--- config.mk ---
export PLATFORM = ihp-sg13g2
export DESIGN_NAME = serial_byte_assembler
export DESIGN_NICKNAME = d
export VERILOG_FILES = /design/src/rtl/serial_byte_assembler.sv
export SDC_FILE = /design/constraint.sdc
export NUM_CORES = 1
export LEC_CHECK = 0
export BUFFER_PORTS_ARGS = -buffer_cell sg13g2_buf_4
export CAP_MARGIN = 10
export CORE_UTILIZATION = 50
export CTS_CLUSTER_SIZE = 6
export DETAILED_ROUTE_END_ITERATION = 7
export PLACE_DENSITY = 0.86
export SYNTH_ARGS = -nofsm -noshare
export SYNTH_HDL_FRONTEND = slang
export SYNTH_SLANG_ARGS = --single-unit
--- constraint.sdc ---
create_clock -name clk -period 1.1 [get_ports clk]
set_input_delay 0.22 -clock clk [delete_from_list [all_inputs] [get_ports clk]]
set_output_delay 0.22 -clock clk [all_outputs]
set_load 0.05 [all_outputs]
--- src/rtl/serial_byte_assembler.sv ---
// Serial-to-parallel word assembler: one bit per cycle in over valid/ready,
// WIDTH-bit words out over valid/ready, with short-frame detection and a delivered-word count.
module serial_byte_assembler #(
   parameter int       WIDTH     = 8,
   parameter bit       MSB_FIRST = 1'b1,
   parameter int       CNT_W     = 16
) (
   input  logic             clk,
   input  logic             reset,
   input  logic             in_bit,
   input  logic             in_valid,
   input  logic             in_last,
   output logic             in_ready,
   output logic [WIDTH-1:0] out_data,
   output logic             out_valid,
   input  logic             out_ready,
   output logic             frame_err,
   output logic [CNT_W-1:0] word_count
);

   localparam int            CW       = $clog2(WIDTH);
   localparam logic [CW-1:0] LAST_IDX = CW'(WIDTH - 1);

   typedef enum logic [1:0] {
      S_IDLE  = 2'd0,
      S_SHIFT = 2'd1,
      S_FULL  = 2'd2
   } state_t;

   state_t           r_state;
   logic [CW-1:0]    r_cnt;
   logic [WIDTH-1:0] r_shift;
   logic [WIDTH-1:0] r_out_data;
   logic             r_out_valid;
   logic             r_frame_err;
   logic [CNT_W-1:0] r_word_count;

   state_t           w_state_nxt;
   logic [CW-1:0]    w_cnt_nxt;
   logic [WIDTH-1:0] w_shift_nxt;
   logic [WIDTH-1:0] w_out_data_nxt;
   logic             w_out_valid_nxt;
   logic             w_frame_err_nxt;
   logic [WIDTH-1:0] w_shifted;
   logic             w_accept;
   logic             w_xfer;

   assign in_ready   = !r_out_valid || out_ready;
   assign w_accept   = in_valid && in_ready;
   assign w_xfer     = r_out_valid && out_ready;

   assign out_data   = r_out_data;
   assign out_valid  = r_out_valid;
   assign frame_err  = r_frame_err;
   assign word_count = r_word_count;

   // The earliest bit migrates toward the far end so it lands in [WIDTH-1] or [0] after WIDTH shifts.
   assign w_shifted = MSB_FIRST ? {r_shift[WIDTH-2:0], in_bit}
                                : {in_bit, r_shift[WIDTH-1:1]};

   always_comb begin
      w_state_nxt     = r_state;
      w_cnt_nxt       = r_cnt;
      w_shift_nxt     = r_shift;
      w_out_data_nxt  = r_out_data;
      w_out_valid_nxt = r_out_valid && !out_ready;
      w_frame_err_nxt = 1'b0;

      if (r_state == S_FULL && w_xfer) begin
         w_state_nxt = S_IDLE;
      end

      if (w_accept) begin
         if (r_cnt == LAST_IDX) begin
            w_out_data_nxt  = w_shifted;
            w_out_valid_nxt = 1'b1;
            w_cnt_nxt       = '0;
            w_state_nxt     = S_FULL;
         end else if (in_last) begin
            w_cnt_nxt       = '0;
            w_state_nxt     = S_IDLE;
            w_frame_err_nxt = 1'b1;
         end else begin
            w_shift_nxt     = w_shifted;
            w_cnt_nxt       = r_cnt + CW'(1);
            w_state_nxt     = S_SHIFT;
         end
      end
   end

   always_ff @(posedge clk) begin
      if (reset) begin
         r_state      <= S_IDLE;
         r_cnt        <= '0;
         r_out_data   <= '0;
         r_out_valid  <= 1'b0;
         r_frame_err  <= 1'b0;
         r_word_count <= '0;
      end else begin
         r_state      <= w_state_nxt;
         r_cnt        <= w_cnt_nxt;
         r_out_data   <= w_out_data_nxt;
         r_out_valid  <= w_out_valid_nxt;
         r_frame_err  <= w_frame_err_nxt;
         if (w_xfer) begin
            r_word_count <= r_word_count + CNT_W'(1);
         end
      end
   end

   // Stale partial bits are fully shifted out before the next word completes, so no reset is needed.
   always_ff @(posedge clk) begin
      r_shift <= w_shift_nxt;
   end

endmodule

==> run summary, run 1 <==
pwr dens: 675 mW/mm2
nets@finish: 245
DRT iter0 DRCs: 96
Tot GR Track Use: 5.93%
well tap count: 0
Syn Area/Cell: 20.0 um2
Hold Crit Class: input port to flop
CP max stage cell: dfrbpq_2
Placement Cell Area: 0.00383 mm2
WHS: 0.145 ns
final period utilization: 93.2%
gpl congestion: 0.482
Period minus WS final: 1.03 ns
max_cap viols: 0
normalized max-slew margin: 89.0%
Core Area: 0.00588 mm2
RSZ-0062 raised after global routing: false
vias in the first global route: 1,309
Final WS setup: 0.0744 ns
ant diodes: 0
placed insts: 227
HPWL Detailed: 3830 um
CP Data Arrival Time: 1.12 ns
FF+latch count, synth: 36
hold_buf cts: 0
Worst Path Buf+Inv: 1
pin count of the biggest net entering global routing: 9
H-tree depth: 3
synth top area cells: dfrbpq_1 (57%), mux2_1 (9.4%), nand4_1 (3.5%)
critical path's top delay family: simple AND/OR/NAND/NOR gates
Synth area leader: dfrbpq_1
Routed Antenna Nets: 0
endpoint type of the worst setup path: flop
die area: 0.0129 mm2
Post-synth top cells: dfrbpq_1 (36), mux2_1 (16), nor2_1 (12), a21oi_1 (10), nand4_1 (10)
Post-synth top flop: dfrbpq_1
worst skew pair latency: 0.22 ns
num ports: 33
fin cells: 244
TritonCTS Sinks: 36
critical path cell sequence: and4_2, nand3_1, buf_2, or3_1, a21oi_1
status: completed
synth warn: 1
fin area: 0.00402 mm2
DR DRC count: 0
Critical Path Source Type: flop
first-pass GRT wire length: 8180 um
Global Route Metal2 Usage: 15.5%
setup TNS: 0 ns
Routed WL: 4980 um
Max stage delay on crit path: 0.22 ns
Row Count: 20
antenna violations before repair: 0
clock-pin transition on the worst setup and hold timing paths: 0.04 ns
skew final: 0.00416 ns
Mapped Cells: 154
max-fanout violation count: 0
final setup vio count: 0
total gr overflow: 0
Setup CP Type: flop to flop
CTS tree: done
Buffers on Ports: 32
Worst VDD drop: 3970 uV
drt first pass iters: 4
Vert. Die Dim: 113 um
final slew viol count: 0
sequential area share after synthesis: 57.3%
Worst EP required: 1.20 ns
via count: 1,271
worst slack at placement: -0.0126 ns
Peak Freq: 0.975 GHz
GRT busiest layer: Metal2
GR Util Metal4: 0%
Syn-to-layout area delta: 30.6%
CP max FO: 6
number of distinct library cells after synthesis: 29
Die Width: 113 um
GR Metal3 Demand/Resource: 8.94%
starting density of the core: 52.3%
worst-case reg-to-reg path depth: 5
root buffer cell: buf_4
Max clock buf depth: 2
Num CTS Buffers: 9
top-count cell post-synth: dfrbpq_1
area of the mapped netlist: 0.00308 mm2
wire per inst: 20.4 um
critical path depth in cells: 5
vias per cell: 5.21
Worst-Margin Slew: 0.277 ns
share of cells above drive strength 1: 23.0%
final hold violation count: 0
Synth top area share: 57.3%
hold depth: 2
Leakage: 139 nW
[stage by stage]
stage	total power, mW	util [%]
floorplan	2.03	-
global placement	2.07	65.2
detailed placement	2.07	65.2
CTS	2.73	68.1
global route	2.81	68.3
finish	2.71	68.3
[what timing repair did]
item,in CTS,in global routing
gates resized for setup,0,2
setup buffers,0,1
endpoints found under the setup margin,0,6
[per-layer routing]
metal	up-vias	wire [um]
Metal5	-	0
Metal4	0	69
Metal3	21	2100
Metal2	542	2810
Metal1	708	-
[kinds of logic (layout without fill, tap and decap cells)]
logic type                Yosys count  after routing  synth area share (%)
buffers and inverters              11             66                  3.24
xor gates and xnor gates            9              9                  4.25
AOI/OAI and AO/OA                  18             18                  5.31
muxes                              16             16                  9.44
and+or+nand+nor                    63             63                  20.2
other                               1             36                 0.236
DFF                                36             36                  57.3
[final cells by class]
| type | count | area (um2) |
|---|---|---|
| tie | 36 | 261 |
| fill | 292 | 1860 |
| clock inverter | 4 | 21.8 |
| sequential | 36 | 1780 |
| clock buffer | 12 | 152 |
| multi-input combinational | 106 | 1210 |
| inverter | 4 | 21.8 |
| timing repair buffer | 46 | 575 |
[worst register-to-register path, stage delays in order, from the launching register on]
cell	delay [ns]
dfrbpq_2	0.22
and4_2	0.22
nand3_1	0.11
buf_2	0.12
or3_1	0.15
a21oi_1	0.07
[registers in the layout (all words and copies together) (netlist names)]
| name | cells |
|---|---|
| word_count | 16 |
| out_data | 8 |
| r_shift | 7 |
| r_cnt | 3 |
| frame_err | 1 |
| out_valid | 1 |
[final timing paths]
kind | from | endpoint | slack, ns
hold reg to reg | r_shift[6] | r_shift[6] | 0.32
hold / removal | reset | word_count[9] | 0.15
setup / recovery | out_valid | word_count[8] | 0.07
setup reg to reg | out_valid | word_count[8] | 0.07
[report_power, final]
part / internal [mW] / switching (mW)
Combinational: 0.0626 / 0.0481
Sequential: 1.90 / 0.0431
Clock: 0.341 / 0.317
Total: 2.30 / 0.408
[cell usage in the layout, fill, tap and decap left out, types with 8 or more instances in the layout]
| master | Yosys | layout |
|---|---|---|
| a21oi_1 | 10 | 10 |
| inv_1 | 4 | 8 |
| nand4_1 | 10 | 10 |
| buf_4 | 1 | 42 |
| nor2_1 | 12 | 12 |
| tiehi | 1 | 36 |
| nor2b_1 | 9 | 9 |
| o21ai_1 | 8 | 8 |
| buf_1 | 3 | 15 |
| mux2_1 | 16 | 16 |
| dfrbpq_1 | 36 | 29 |
(Power assumes the default switching activity.)
==> inputs of run 2 (changes only) <==
--- a/config.mk
+++ b/config.mk
@@ -7,10 +7,12 @@
 export LEC_CHECK = 0
 export BUFFER_PORTS_ARGS = -buffer_cell sg13g2_buf_4
 export CAP_MARGIN = 10
-export CORE_UTILIZATION = 50
+export CELL_PAD_IN_SITES_DETAIL_PLACEMENT = 0
+export CELL_PAD_IN_SITES_GLOBAL_PLACEMENT = 1
+export CORE_UTILIZATION = 45
 export CTS_CLUSTER_SIZE = 6
 export DETAILED_ROUTE_END_ITERATION = 7
-export PLACE_DENSITY = 0.86
+export PLACE_DENSITY = 0.87
 export SYNTH_ARGS = -nofsm -noshare
 export SYNTH_HDL_FRONTEND = slang
 export SYNTH_SLANG_ARGS = --single-unit
==> run 2 against run 1 <==
Net effect:
- final cell count grew 1.6%
- total power up 0.55%
- combinational power about the same
- highest routed layer unchanged
==> run summary, run 2 (synthesis gave the netlist of run 1 again) <==
critical path cell sequence: and2_2, nand4_1, buf_4, mux2_1, nor2b_1
number of flip-flops under the largest register name: 16
final period utilization: 94.7%
Worst Path Buf+Inv: 1
commonest non-fill, non-tap cells in the layout: buf_4 (42), tiehi (36), dfrbpq_1 (28)
RR Endpoint: out_data[3]
final slew viol count: 0
wl on Metal2: 2870 um
Worst VDD drop: 7150 uV
max-fanout violation count: 0
status: completed
most common cell after layout, fill and taps aside: buf_4
routed wl Metal4: 175 um
setup TNS: 0 ns
Metal3 WL: 2110 um
Peak Freq: 0.960 GHz
via count: 1,335
well tap count: 0
Leakage: 175 nW
Core Area: 0.00652 mm2
num ports: 33
CP endpoint: out_data[3]
gpl congestion: 0.470
worst skew pair latency: 0.22 ns
starting density of the core: 47.2%
pwr dens: 673 mW/mm2
Max clock buf depth: 2
antenna violations before repair: 0
wire per inst: 20.8 um
Buffers on Ports: 32
HPWL Detailed: 4010 um
DRT iter0 DRCs: 85
Worst EP required: 1.19 ns
Syn-to-layout area delta: 31.6%
critical path's top delay family: simple AND/OR/NAND/NOR gates
Worst-Margin Slew: 0.199 ns
endpoint type of the worst setup path: flop
normalized max-slew margin: 92.1%
TritonCTS Sinks: 36
final hold violation count: 0
skew final: 0.00789 ns
reg2reg setup slack: 0.06 ns
Routed WL: 5150 um
worst slack at placement: 0.0156 ns
DR DRC count: 0
total gr overflow: 0
Placement Cell Area: 0.00384 mm2
CP max stage cell: dfrbpq_1
max_cap viols: 0
root buffer cell: buf_4
Tot GR Track Use: 5.59%
nets@finish: 249
H-tree depth: 3
Die Width: 118 um
final setup vio count: 0
die area: 0.0138 mm2
Critical Path Source Type: flop
ant diodes: 0
CP max FO: 8
fin area: 0.00405 mm2
vias per cell: 5.38
Hold Crit Class: input port to flop
critical path depth in cells: 5
Final WS setup: 0.0583 ns
CP Data Arrival Time: 1.13 ns
Setup CP Type: flop to flop
CTS tree: done
share of cells above drive strength 1: 23.0%
Routed Antenna Nets: 0
worst-case reg-to-reg path depth: 5
Vert. Die Dim: 118 um
Worst Setup SP: r_cnt[1]
first-pass GRT wire length: 8500 um
Num CTS Buffers: 9
Period minus WS final: 1.04 ns
Row Count: 21
vias in the first global route: 1,361
reg2reg start: r_cnt[1]
drt first pass iters: 4
pin count of the biggest net entering global routing: 9
clock-pin transition on the worst setup and hold timing paths: 0.05 ns
Max stage delay on crit path: 0.21 ns
[run 2: changes by cell type in the layout (fill, tap and decap cells not counted), sizes merged]
| cell | before | now |
|---|---|---|
| buf | 58 | 62 |
[run 2: worst min path at each step]
stage                     from  depth (start not counted)             end
finish                   reset                          2  word_count[14]
global route             reset                          2  word_count[14]
CTS                      reset                          2  word_count[14]
detailed placement  r_shift[6]                          1      r_shift[6]
global placement    r_shift[6]                          1      r_shift[6]
floorplan             r_cnt[1]                          2        r_cnt[1]
[run 2: repair_timing]
| item | CTS | global route |
|---|---|---|
| endpoints found under the setup margin | 0 | 8 |
| setup buffers | 0 | 4 |
| hold buffers | 0 | 0 |
| resized for setup | 0 | 2 |
[run 2: area by class of cell]
class,count,area (um2)
multi-input cells,106,1210
clock inverters,4,21.8
fillers,356,2470
clock buffers,12,152
flip-flops and latches,36,1780
tie cells,36,261
inverters,4,21.8
repair buffers,50,604
[run 2: through the flow]
stage,power [mW],utilization [%],hold slack [ns],instances
floorplan,2.03,-,0.298,189
global placement,2.07,58.9,0.313,228
detailed placement,2.08,58.9,0.323,228
CTS,2.74,61.6,0.145,244
global route,2.83,62.1,0.137,248
finish,2.72,62.1,0.150,248
[run 2: power by group]
part,internal (mW),switching (mW)
Clock,0.341,0.323
Combinational,0.0639,0.0506
Sequential,1.90,0.0478
Total,2.30,0.421
[run 2: routing by layer]
layer	vias to the layer above	part of all wire [%]	track usage, %
Metal1	716	-	-
Metal2	590	56	15.4
Metal3	29	41	7.92
Metal4	0	3.4	0
Metal5	-	0	0
==> inputs of run 3 (changes only) <==
--- a/config.mk
+++ b/config.mk
@@ -9,10 +9,10 @@
 export CAP_MARGIN = 10
 export CELL_PAD_IN_SITES_DETAIL_PLACEMENT = 0
 export CELL_PAD_IN_SITES_GLOBAL_PLACEMENT = 1
-export CORE_UTILIZATION = 45
+export CORE_UTILIZATION = 48
 export CTS_CLUSTER_SIZE = 6
 export DETAILED_ROUTE_END_ITERATION = 7
-export PLACE_DENSITY = 0.87
+export PLACE_DENSITY_LB_ADDON = 0.1
 export SYNTH_ARGS = -nofsm -noshare
 export SYNTH_HDL_FRONTEND = slang
 export SYNTH_SLANG_ARGS = --single-unit
==> constraint.sdc (replaced) <==
create_clock -name clk -period 1.2 [get_ports clk]
set_input_delay 0.24 -clock clk [delete_from_list [all_inputs] [get_ports clk]]
set_output_delay 0.24 -clock clk [all_outputs]
set_load 0.05 [all_outputs]
==> run 3 against run 2 <==
Net effect:
- count of clock-buffer cells in the layout unchanged
- final cell count decreased by 2.8%
- wire length decreased by 5.4%
- die area decreased by 4.4%
- critical path depth decreased by 1
- largest power group unchanged
- sequential cell count unchanged
- core utilization increased by 4.0 points
- global-route usage increased by 0.058 points
- critical path type unchanged
==> run summary, run 3 (synthesis gave the netlist of run 1 again) <==
normalized max-slew margin: 89.9%
GR Util Metal4: 0%
DRT iter0 DRCs: 42
Worst Setup SP: word_count[5]
CP Data Arrival Time: 1.16 ns
footprint of the multi-input gates: 0.00120 mm2
CTS tree: done
final slew viol count: 0
gpl congestion: 0.463
Leakage: 151 nW
reg2reg setup slack: 0.14 ns
Die Width: 115 um
DR DRC count: 0
number of flip-flops under the largest register name: 16
H-tree depth: 3
vias per cell: 5.15
clock network power share: 24.1%
share of cells above drive strength 1: 20.3%
internal power: 2.11 mW
hold_buf cts: 0
GRT busiest layer: Metal2
Final WS setup: 0.139 ns
CP endpoint: word_count[12]
root buffer cell: buf_4
antenna violations before repair: 0
Max clock buf depth: 2
Period minus WS final: 1.06 ns
Routed WL: 4870 um
most common cell after layout, fill and taps aside: buf_4
final period utilization: 88.4%
Buffers on Ports: 32
Sw Pwr: 378 uW
placed insts: 225
worst slack at placement: 0.0649 ns
Worst VDD drop: 4470 uV
nets@finish: 242
Fill cells: 295
RR Endpoint: word_count[12]
Peak Freq: 0.942 GHz
post-CTS sizing: 0
fin area: 0.00398 mm2
via count: 1,241
Tot GR Track Use: 5.64%
Placement Cell Area: 0.00381 mm2
Setup CP Type: flop to flop
GR Metal3 Demand/Resource: 7.99%
worst skew pair latency: 0.22 ns
max_cap viols: 0
Global Route Metal2 Usage: 15.5%
pwr dens: 625 mW/mm2
pin count of the biggest net entering global routing: 9
combinational power share: 4.1%
clock-pin transition on the worst setup and hold timing paths: 0.04 ns
HPWL Detailed: 3760 um
Row Count: 20
TritonCTS Sinks: 36
reg2reg start: word_count[5]
worst-case reg-to-reg path depth: 4
Worst-Margin Slew: 0.252 ns
Vert. Die Dim: 115 um
wire per inst: 20.2 um
total gr overflow: 0
Core Area: 0.00602 mm2
num ports: 33
endpoint type of the worst setup path: flop
HP Start: reset
setup TNS: 0 ns
vias in the first global route: 1,324
Total Power: 2.49 mW
Routed Antenna Nets: 0
CP max FO: 7
Num CTS Buffers: 9
fin cells: 241
commonest non-fill, non-tap cells in the layout: buf_4 (42), tiehi (36), dfrbpq_1 (35)
skew final: 0.00484 ns
well tap count: 0
Worst EP required: 1.30 ns
ant diodes: 0
Critical Path Source Type: flop
max-fanout violation count: 0
Switching Fraction: 15.2%
Syn-to-layout area delta: 29.4%
die area: 0.0132 mm2
register area: 0.00177 mm2
starting density of the core: 51.1%
sequential power share: 71.8%
Hold Crit Class: input port to flop
RSZ-0062 raised after global routing: false
final setup vio count: 0
first-pass GRT wire length: 7960 um
drt first pass iters: 4
final hold violation count: 0
Setup Fix Bufs, Post-CTS: 0
status: completed
-- run 3: cell count changes in the layout (fill, tap and decap cells not counted), sizes merged --
| cell | delta |
|---|---|
| buf | -7 |
-- run 3: power groups by stage --
stage / combinational, mW / sequential [mW] / clock [mW]
after floorplan: 0.0756 / 1.79 / 0
after CTS: 0.102 / 1.79 / 0.616
after global placement: 0.0958 / 1.80 / 0
after detailed placement: 0.100 / 1.81 / 0
final: 0.103 / 1.79 / 0.599
after global routing: 0.115 / 1.79 / 0.667
-- run 3: area by class of cell --
cell class	instances	share of cell area [%]
tie cells	36	6.56
multi-input cells	106	30.3
flip-flops and latches	36	44.3
repair buffers	43	13.9
inverters	4	0.547
clock inverters	4	0.547
clock buffers	12	3.83
-- run 3: worst max-delay path: stages (launching register included) --
cell and delay (ns):
dfrbpq_1 0.26, and4_2 0.22, and4_2 0.22, nand4_1 0.14
a21oi_1 0.10
-- run 3: worst min path at each step --
stage | end | slack [ns] | depth (start not counted)
after global placement | r_shift[6] | 0.32 | 1
after CTS | out_data[7] | 0.15 | 2
after global routing | out_data[7] | 0.14 | 2
after floorplan | r_cnt[1] | 0.30 | 2
after detailed placement | r_shift[6] | 0.33 | 1
final | out_data[7] | 0.16 | 2
-- run 3: layer usage --
metal / routed length [um] / vias to the layer above
Metal5: 0 / -
Metal4: 11 / 0
Metal3: 1940 / 6
Metal2: 2920 / 530
Metal1: - / 705
-- run 3: through the flow --
step	utilization [%]	hold WS [ns]
floorplan	-	0.298
global placement	63.2	0.318
detailed placement	63.2	0.325
CTS	66.1	0.151
global route	66.1	0.141
finish	66.1	0.160
